### config.mk
export PLATFORM = asap7
export DESIGN_NAME = imm_extend_pipe
export DESIGN_NICKNAME = d
export VERILOG_FILES = /design/src/rtl/imm_extend_pipe.sv
export SDC_FILE = /design/constraint.sdc
export NUM_CORES = 1
export LEC_CHECK = 0
export BUFFER_PORTS_ARGS = -buffer_cell BUFx2_ASAP7_75t_R
export CAP_MARGIN = 0
export CORE_MARGIN = 0.5
export CORE_UTILIZATION = 59
export CORNER = TC
export DETAILED_ROUTE_END_ITERATION = 8
export GPL_TIMING_DRIVEN = 0
export PLACE_DENSITY = 0.81
export REMOVE_ABC_BUFFERS = 1
export SLEW_MARGIN = 20
export SYNTH_ARGS = -nofsm -noshare
export SYNTH_HDL_FRONTEND = slang
export SYNTH_SLANG_ARGS = --single-unit
### constraint.sdc
# times in ps, capacitances in fF
create_clock -name clk -period 334 [get_ports clk]
set_input_delay 33.4 -clock clk [delete_from_list [all_inputs] [get_ports clk]]
set_output_delay 33.4 -clock clk [all_outputs]
set_load 1 [all_outputs]
### src/rtl/imm_extend_pipe.sv
// Registered immediate-extension stage: extends an IN_W-bit immediate to OUT_W bits
// (sign, zero, upper or word-offset) behind a valid/ready handshake with a 2-entry skid.
module imm_extend_pipe #(
    parameter int IN_W  = 16,
    parameter int OUT_W = 32
) (
    input  logic             clk,
    input  logic             rst,
    input  logic             in_valid,
    output logic             in_ready,
    input  logic [IN_W-1:0]  in_imm,
    input  logic [1:0]       in_mode,
    output logic             out_valid,
    input  logic             out_ready,
    output logic [OUT_W-1:0] out_imm,
    output logic             out_neg,
    output logic [15:0]      xfer_count
);

    typedef enum logic [1:0] {
        ST_EMPTY = 2'd0,
        ST_ONE   = 2'd1,
        ST_FULL  = 2'd2
    } state_t;

    // Mode 3 shifts the sign-extended value, so its top two bits fall off the end.
    function automatic logic [OUT_W-1:0] extend_imm(input logic [IN_W-1:0] imm,
                                                    input logic [1:0]      mode);
        logic [OUT_W-1:0] sext;
        sext = {{(OUT_W-IN_W){imm[IN_W-1]}}, imm};
        case (mode)
            2'd0:    extend_imm = sext;
            2'd1:    extend_imm = {{(OUT_W-IN_W){1'b0}}, imm};
            2'd2:    extend_imm = {imm, {(OUT_W-IN_W){1'b0}}};
            2'd3:    extend_imm = sext << 2'd2;
            default: extend_imm = '0;
        endcase
    endfunction

    state_t           state_r;
    logic [OUT_W-1:0] skid_r;
    logic [OUT_W-1:0] ext_s;
    logic             in_xfer_s;
    logic             out_xfer_s;

    // Extension result and handshake qualifiers for this cycle.
    always_comb begin
        ext_s      = extend_imm(in_imm, in_mode);
        in_xfer_s  = in_valid & in_ready;
        out_xfer_s = out_valid & out_ready;
    end

    // Two-entry storage FSM; in_ready is registered from the next state.
    always_ff @(posedge clk) begin
        if (rst) begin
            state_r    <= ST_EMPTY;
            out_valid  <= 1'b0;
            in_ready   <= 1'b1;
            out_imm    <= '0;
            out_neg    <= 1'b0;
            skid_r     <= '0;
            xfer_count <= 16'd0;
        end else begin
            if (out_xfer_s) begin
                xfer_count <= xfer_count + 16'd1;
            end
            case (state_r)
                ST_EMPTY: begin
                    if (in_xfer_s) begin
                        out_imm   <= ext_s;
                        out_neg   <= ext_s[OUT_W-1];
                        out_valid <= 1'b1;
                        state_r   <= ST_ONE;
                    end
                    in_ready <= 1'b1;
                end
                ST_ONE: begin
                    if (in_xfer_s && out_xfer_s) begin
                        out_imm <= ext_s;
                        out_neg <= ext_s[OUT_W-1];
                    end else if (in_xfer_s) begin
                        skid_r   <= ext_s;
                        state_r  <= ST_FULL;
                        in_ready <= 1'b0;
                    end else if (out_xfer_s) begin
                        out_valid <= 1'b0;
                        state_r   <= ST_EMPTY;
                    end
                end
                ST_FULL: begin
                    if (out_xfer_s) begin
                        out_imm  <= skid_r;
                        out_neg  <= skid_r[OUT_W-1];
                        state_r  <= ST_ONE;
                        in_ready <= 1'b1;
                    end
                end
                default: begin
                    // Unreachable encoding: fall back to a clean empty stage.
                    state_r   <= ST_EMPTY;
                    out_valid <= 1'b0;
                    in_ready  <= 1'b1;
                end
            endcase
        end
    end

endmodule
==> metrics.md, run 1 <==
| Metric | Value |
|---|---|
| First-pass GRT wire length | `2.482 mm` |
| Synth Warn # | `1` |
| Pwr per Cell Area | `8928 mW/mm2` |
| Crit path max fanout | `34` |
| Crit path DAT | `375 ps` |
| Async S/R FF share, synth | `0%` |
| Crit start category | `flip-flop` |
| Synth unique cells | `29` |
| Setup crit start | `state_r[1]` |
| Clk Latency, worst-skew pair | `64 ps` |
| Worst R2R End | `out_imm[29]` |
| Layout area overhead | `11.97%` |
| Largest family of logic cells by synthesized area | `compound AO/OA/AOI/OAI gates` |
| Unrepaired setup endpoints after global routing | `no` |
| CTS Buf Count | `9` |
| Core area | `119.0 um2` |
| Post-synthesis average cell area | `0.1318 um2` |
| Critical Path RT | `387 ps` |
| Min Hold Slack | `7.021 ps` |
| Routability cong. | `0.5367` |
| Synthesized area | `72.48 um2` |
| Outcome | `finished, final reports clean` |
| Clock H-tree levels | `3` |
| Worst-Margin Slew | `200.2 ps` |
| Peak VDD IR | `5.143 mV` |
| Iter 0 DRT Violations | `149` |
| Hold buffer count at CTS | `0` |
| Cell Rows | `40` |
| Initial Util | `60.92%` |
| R2r worst-path depth | `6` |
| IO Pins | `73` |
| WL M2 | `549 um` |
| MaxCap Viol Count | `0` |
| Worst reg2reg path startpoint | `state_r[1]` |
| Final Hold Fails | `0` |
| Nets | `619` |
| GRT Overall Usage | `12.82%` |
| Most frequent cell after synthesis | `DFFHQNx1` |
| Port Buf Inserts | `72` |
| Adder-cell share of the synthesized area | `0%` |
| Xor/xnor share of the synthesized area | `0.6639%` |
| Setup WS pre-CTS | `-228.7 ps` |
| Root Buffer | `BUFx4` |
| Worst-path clk slew | `25 ps` |
| Vias per inst | `8.227` |
| Worst slew margin | `37.42%` |
| Slew Limit Fails | `0` |
| Leakage power | `71.45 nW` |
| Die area | `146.0 um2` |
| Most instantiated cells after synthesis | `84 x DFFHQNx1, 71 x INVx1, 51 x OA211x2` |
| Endpoints failing setup | `0` |
| Clk_skew | `4.031 ps` |
| CP Class | `reg2reg` |
| Post-synthesis compound-gate area fraction | `40.35%` |
| Top-area cell type share of the netlist area | `33.80%` |
| Sequential area share after synthesis | `33.80%` |
| Gr ovfl total | `0` |
| Simple-gate area share of the yosys netlist | `15.17%` |
| WHS Path Cells | `2` |
| HPWL after DPL | `919.2 um` |
| Routed via count | `5611` |
| Area contributors post-synth | `DFFHQNx1 34%, AO31x2 9.3%, OA211x2 8.2%, AO21x1 5.1%, AOI211x1 4.8%` |
| Cells after Synth | `550` |
| Post-synth top flop | `DFFHQNx1` |
| Min-Delay Path Class | `in2reg` |
| Crit path setup slack, layout | `11.71 ps` |
| Die width | `12.08 um` |
| Flop2flop setup slack | `12 ps` |
| Worst Hold End | `out_imm[31]` |
| DRC | `0` |
| Die Ht | `12.08 um` |
| WL M4 | `184 um` |
| Top Metal Used | `M5` |
| Crit share post-route | `96.49%` |
| WL per Instance | `2.280 um` |
| Minimum clock period after layout | `322.3 ps` |
| Max Clk Rate | `3103 MHz` |
| Ant. Diodes | `0` |
| Post-synth top area cell | `DFFHQNx1` |
| Critical Path End Type | `flip-flop` |
| Vias in the first global route | `5189` |
| CTS tree | `built` |
| Clock Path Buffers | `2` |
| CTS sink cnt | `84` |
| DR WL M3 | `772 um` |
| ANT nets after route | `0` |
| Pin count of the biggest net entering global routing | `35` |
| Share of cells above drive strength 1 | `36.54%` |
| Synth Register Bits | `84` |
| Drt first pass iters | `4` |
| WL final | `1.555 mm` |
| Hold_sp | `rst` |
| Final Power | `724.6 uW` |
layout make-up:
class / count / area (um2)
Timing Repair Buffer: 87 / 7.698
Fill cell: 627 / 37.82
Clock inverter: 1 / 0.07290
Tap cell: 80 / 2.333
Multi-Input combinational cell: 342 / 41.26
Clock buffer: 15 / 1.968
Sequential cell: 84 / 24.52
Inverter: 73 / 3.295
where the power goes:
part	switching [mW]	internal, mW
combinational	0.0950	0.0738
clock	0.104	0.111
sequential	0.0152	0.326
registers in the layout, indices dropped and copies added (netlist names):
register	cells
out_imm	32
skid_r	32
xfer_count	16
state_r	2
in_ready	1
out_valid	1
worst max-delay path, cell delays in order, from the launching register on:
cell and delay, ps:
DFFHQNx2 71, INVx2 35, OR3x4 84, OAI21x1 32, BUFx6f 30, BUFx6f 26, AO31x2 25
how the worst max path moves through the flow:
stage,to
2_1_floorplan,state_r[0]
3_3_place_gp,state_r[0]
3_5_place_dp,out_imm[29]
4_1_cts,skid_r[18]
5_1_grt,out_imm[29]
6_report,out_imm[29]
cell usage in the layout, fill, tap and decap left out, types with 14 or more instances in the layout:
| master | synthesis | routed |
|---|---|---|
| AND3x1 | 22 | 21 |
| DFFHQNx1 | 84 | 82 |
| NOR2x1 | 37 | 37 |
| AO31x2 | 29 | 29 |
| OR3x1 | 27 | 26 |
| INVx1 | 71 | 68 |
| AOI21x1 | 17 | 17 |
| AOI22x1 | 14 | 14 |
| OAI21x1 | 18 | 18 |
| AOI211x1 | 20 | 20 |
| AO21x1 | 42 | 42 |
| OA211x2 | 51 | 51 |
| AO221x1 | 15 | 15 |
| BUFx2 | 47 | 71 |
logic make-up (layout without fill, tap and decap cells):
group | after synthesis | count (layout)
compound gates | 216 | 218
buf+inv | 127 | 176
simple gates | 120 | 121
flops | 84 | 84
xor+xnor | 3 | 3
routing by layer:
metal / track usage, % / vias up
M1: - / 2079
M2: 29.95 / 2952
M3: 26.12 / 506
M4: 3.029 / 74
M5: 3.461 / 0
M6: 0 / 0
M7: 0 / -
metrics by stage:
stage / area, um2 / std cells / TNS [ps] / utilization (%)
6_report: 81.15 / 682 / 0 / 68.21
2_1_floorplan: 68.44 / 496 / -9907 / -
4_1_cts: 80.88 / 680 / 0 / 67.98
3_5_place_dp: 77.90 / 657 / -12358 / 65.48
5_1_grt: 81.15 / 682 / 0 / 68.21
3_3_place_gp: 76.02 / 648 / -23038 / 63.90
timing repair:
action / CTS / global route
setup buffers: 4 / 2
endpoints found under the setup margin: 68 / 24
cloned: 3 / 0
pin swaps: 3 / 0
resized for setup: 11 / 1
(Power assumes the default switching activity.)
==> run 2: changes to the inputs <==
SETUP_SLACK_MARGIN = 40.0   (was default)
==> run 2 against run 1 <==
Clock-buffer cell count is the same. Combinational power is essentially flat. Global-route usage grew 0.23 points. Via count grew 0.32%. Cell count grew 0.73%. Sequential power is essentially flat. Clock power is essentially flat. Wire length grew 1.4%. First-iteration DRC count grew 30%. Non-clock buffer count grew 4. Worst setup slack gained 37 ps. Highest routed layer unchanged.
==> metrics.md, run 2 (same netlist as run 1, synthesis figures left out) <==
| Metric | Value |
|---|---|
| Outcome | `finished, final reports clean` |
| Initial Util | `60.92%` |
| Share of cells above drive strength 1 | `37.23%` |
| WL M4 | `193 um` |
| DRC | `0` |
| Largest registers | `out_imm (32), skid_r (32), xfer_count (16)` |
| WL final | `1.577 mm` |
| CTS sink cnt | `84` |
| Clk Latency, worst-skew pair | `64 ps` |
| Power share of the sequential group | `47.0%` |
| Unrepaired setup endpoints after global routing | `no` |
| Die Ht | `12.08 um` |
| CTS Buf Count | `9` |
| WL M2 | `549 um` |
| Sw Share | `29.54%` |
| Peak VDD IR | `5.190 mV` |
| CP Class | `reg2reg` |
| Hold buffer count at CTS | `0` |
| Port Buf Inserts | `72` |
| Crit path max fanout | `19` |
| Pwr per Cell Area | `8889 mW/mm2` |
| Routed via count | `5629` |
| Layout area overhead | `12.81%` |
| DR WL M3 | `786 um` |
| ANT nets after route | `0` |
| Pin count of the biggest net entering global routing | `35` |
| Clock Path Buffers | `2` |
| WL per Instance | `2.295 um` |
| Core area | `119.0 um2` |
| Iter 0 DRT Violations | `194` |
| Clk_skew | `3.978 ps` |
| Ant. Diodes | `0` |
| Worst-path clk slew | `25 ps` |
| HPWL after DPL | `919.2 um` |
| Critical Path End Type | `flip-flop` |
| Final Util | `68.73%` |
| Nets | `624` |
| Max Clk Rate | `3501 MHz` |
| Root Buffer | `BUFx4` |
| Worst-Margin Slew | `196.6 ps` |
| Die width | `12.08 um` |
| Endpoints failing setup | `0` |
| Min Hold Slack | `6.615 ps` |
| Most frequent cells in the layout | `81 x DFFHQNx1, 71 x BUFx2, 68 x INVx1` |
| Final Hold Fails | `0` |
| IO Pins | `73` |
| MaxCap Viol Count | `0` |
| GRT Overall Usage | `13.05%` |
| Crit share post-route | `85.53%` |
| Sw power | `214.7 uW` |
| Part of the power in combinational logic | `23.5%` |
| Clock H-tree levels | `3` |
| Clk network pwr share | `29.5%` |
| Cell Rows | `40` |
| Gr ovfl total | `0` |
| Critical Path RT | `387 ps` |
| First-pass GRT wire length | `2.517 mm` |
| Commonest non-fill, non-tap cell in the layout | `DFFHQNx1` |
| Leakage power | `72.79 nW` |
| Min-Delay Path Class | `in2reg` |
| Slew Limit Fails | `0` |
| Routability cong. | `0.5367` |
| Crit start category | `flip-flop` |
| Worst slew margin | `38.56%` |
| Crit path DAT | `339 ps` |
| Internal power | `512.0 uW` |
| Drt first pass iters | `3` |
| Layout fillers | `623` |
| Die area | `146.0 um2` |
| Vias in the first global route | `5175` |
| CTS tree | `built` |
| Vias per inst | `8.194` |
| Minimum clock period after layout | `285.7 ps` |
run 2: cell count changes in the layout (fill, tap and decap cells not counted), sizes merged:
cell  before  now
BUF      102  106
OR3       27   28
run 2: cell type report:
class                   instances  area, um2  area share [%]
clock inverters                 1    0.07290         0.08916
multi-input cells             343      41.42           50.66
clock buffers                  15      1.968           2.407
inverters                      73      3.324           4.066
well taps                      80      2.333           2.853
flip-flops and latches         84      24.54           30.01
repair buffers                 91      8.106           9.914
run 2: worst max-delay path, cell delays in order (launching register included):
cell and delay [ps]:
DFFHQNx2 67, INVx4 23, OR3x4 69, OAI21x1 29, BUFx6f 29, BUFx6f 26, AO31x2 24
run 2: stage by stage:
step,setup WS [ps],area (um2),cells,power (mW),TNS [ps]
finish,48.35,81.76,687,0.7268,0
global route,45.08,81.76,687,0.7420,0
CTS,42.56,81.58,685,0.7239,0
detailed placement,-228.7,77.90,657,0.5140,-12358
global placement,-312.8,76.02,648,0.5051,-23038
floorplan,-185.9,68.44,496,0.4615,-9907
run 2: power groups by stage:
stage / combinational [mW] / clock [mW] / sequential (mW)
finish: 0.171 / 0.214 / 0.342
global route: 0.177 / 0.222 / 0.343
CTS: 0.169 / 0.213 / 0.342
detailed placement: 0.158 / 0 / 0.356
global placement: 0.150 / 0 / 0.355
floorplan: 0.108 / 0 / 0.353
run 2: worst paths after layout:
kind | start | to | slack, ps | cells past startpoint
setup / recovery | state_r[1] | out_imm[29] | 48 | 6
hold / removal | rst | out_imm[31] | 7 | 2
setup reg to reg | state_r[1] | out_imm[29] | 48 | 6
hold reg to reg | skid_r[31] | skid_r[31] | 58 | 1
run 2: what timing repair did:
item	in CTS	in global routing
cloned	4	0
pin swaps	5	1
endpoints found under the hold margin	0	0
resized for setup	15	1
setup endpoints to repair	68	17
setup buffers	8	2
run 2: per-layer routing:
metal,share of wire [%],vias to the layer above,GRT usage (%)
M1,-,2091,-
M2,35,3012,30.95
M3,50,454,26.41
M4,12,72,2.921
M5,3.0,0,3.433
M6,0,0,0
M7,0,-,0
==> run 3: changes to the inputs <==
BUFFER_PORTS_ARGS = -buffer_cell BUFx4_ASAP7_75t_R   (was -buffer_cell BUFx2_ASAP7_75t_R)
SKIP_CTS_REPAIR_TIMING = 1   (was default)
==> run 3 against run 2 <==
Clock-buffer cell count fell by 1. Global-route usage fell by 0.92 points. Sequential share of layout area fell by 0.66 points. Combinational power rose by 7%. Register-to-register slack barely moved. Worst setup slack got worse by 40 ps. First-iteration DRC count rose by 14%. Largest power group unchanged.
==> metrics.md, run 3 (same netlist as run 1, synthesis figures left out) <==
| Metric | Value |
|---|---|
| Nets | `628` |
| Hold_sp | `out_ready` |
| Clock Path Buffers | `2` |
| Most frequent cells in the layout | `81 x BUFx4, 81 x DFFHQNx1, 68 x INVx1` |
| Slew Limit Fails | `0` |
| Port Buf Inserts | `72` |
| Clock H-tree levels | `3` |
| Endpoints failing setup | `0` |
| Min-Delay Path Class | `in2reg` |
| Die width | `12.08 um` |
| Crit share post-route | `97.49%` |
| WL per Instance | `2.308 um` |
| Crit path DAT | `378 ps` |
| Iter 0 DRT Violations | `221` |
| Routability cong. | `0.5315` |
| CTS Buf Count | `9` |
| Largest registers | `out_imm (32), skid_r (32), xfer_count (16)` |
| Worst slew margin | `4.739%` |
| Die Ht | `12.08 um` |
| Vias in the first global route | `5038` |
| GRT Overall Usage | `12.13%` |
| Pwr per Cell Area | `8678 mW/mm2` |
| IO Pins | `73` |
| ANT nets after route | `0` |
| Worst-Margin Slew | `304.8 ps` |
| Minimum clock period after layout | `325.6 ps` |
| Layout fillers | `600` |
| Root Buffer | `BUFx4` |
| Ant. Diodes | `0` |
| Cell Rows | `40` |
| CTS tree | `built` |
| Drt first pass iters | `4` |
| Sequence of cells on the critical path | `BUFx4 > INVx3 > BUFx16f > AND5x1 > AO21x1` |
| Routed via count | `5625` |
| Clk_skew | `3.619 ps` |
| CP Class | `in2reg` |
| Sum of negative setup slack | `0 ps` |
| WL final | `1.595 mm` |
| Setup crit start | `rst` |
| Min Hold Slack | `16.16 ps` |
| Slowest Stage Delay on Critical Path | `95 ps` |
| HPWL after DPL | `870.9 um` |
| CTS sink cnt | `84` |
| Final std cells w/o fill | `691` |
| Slowest CP cell | `INVx3` |
| Critical Path End Type | `flip-flop` |
| Critical Path RT | `386 ps` |
| Final Util | `70.28%` |
| First-pass GRT wire length | `2.376 mm` |
| Cell Count Post-Placement | `655` |
| Core area | `119.0 um2` |
| Worst-path clk slew | `24 ps` |
| Final Hold Fails | `0` |
| Initial Util | `60.92%` |
| Gr ovfl total | `0` |
| Vias per inst | `8.140` |
| Max Clk Rate | `3071 MHz` |
| Worst reg2reg path startpoint | `state_r[0]` |
| DRC | `0` |
| Pin count of the biggest net entering global routing | `75` |
| Layout area overhead | `15.37%` |
| Clk Latency, worst-skew pair | `65 ps` |
| Die area | `146.0 um2` |
| Peak VDD IR | `3.942 mV` |
| Unrepaired setup endpoints after global routing | `no` |
| Crit path max fanout | `74` |
| Outcome | `finished, final reports clean` |
| Leakage power | `77.48 nW` |
| Crit start category | `input pin` |
| Final Power | `725.6 uW` |
| Share of cells above drive strength 1 | `37.81%` |
| MaxCap Viol Count | `0` |
==> run 3: cell types whose count changed in the layout (fill, tap and decap cells not counted), sizes merged <==
cell / delta
BUF: +2
INV: +1
OA21: +1
==> run 3: per-stage QoR <==
stage	instance area (um2)	setup WS (ps)
final	83.62	8.397
after global routing	83.62	41.34
after CTS	81.20	-222.0
after detailed placement	79.33	-224.1
after global placement	78.12	-313.7
after floorplan	68.44	-185.9
==> run 3: final timing paths <==
kind                                      end  slack [ps]  depth (start not counted)
worst max-delay path            xfer_count[8]           8                          5
worst min-delay path            xfer_count[0]          16                          3
worst max register to register    out_imm[14]          49                          6
worst min register to register     skid_r[31]          58                          1
==> run 3: cell type report <==
type	count	area (um2)	share of cell area, %
clock inverter	2	0.1458	0.1744
multi-input combinational	344	41.54	49.68
inverter	73	3.310	3.958
sequential	84	24.54	29.35
clock buffer	14	1.720	2.058
tap	80	2.333	2.790
timing repair buffer	94	10.03	12.00
==> run 3: critical path, delay by kind of cell <==
family / cells / cell delay, ps
buffers and inverters: 3 / 204
and+or+nand+nor: 1 / 44
AOI/OAI and AO/OA: 1 / 17
==> run 3: report_power, final <==
part	switching (mW)	internal (mW)
clock	0.104	0.0968
combinational	0.0960	0.0866
sequential	0.0157	0.326
==> run 3: metal layers <==
metal  global-route usage, %  wire length, um  vias up  share of wire, %
M7                         0                0        -                 0
M6                         0                0        0                 0
M5                     3.405               43        0               2.7
M4                     2.786              214       68                13
M3                     23.99              783      473                49
M2                     29.13              553     2983                35
M1                         -                -     2101                 -
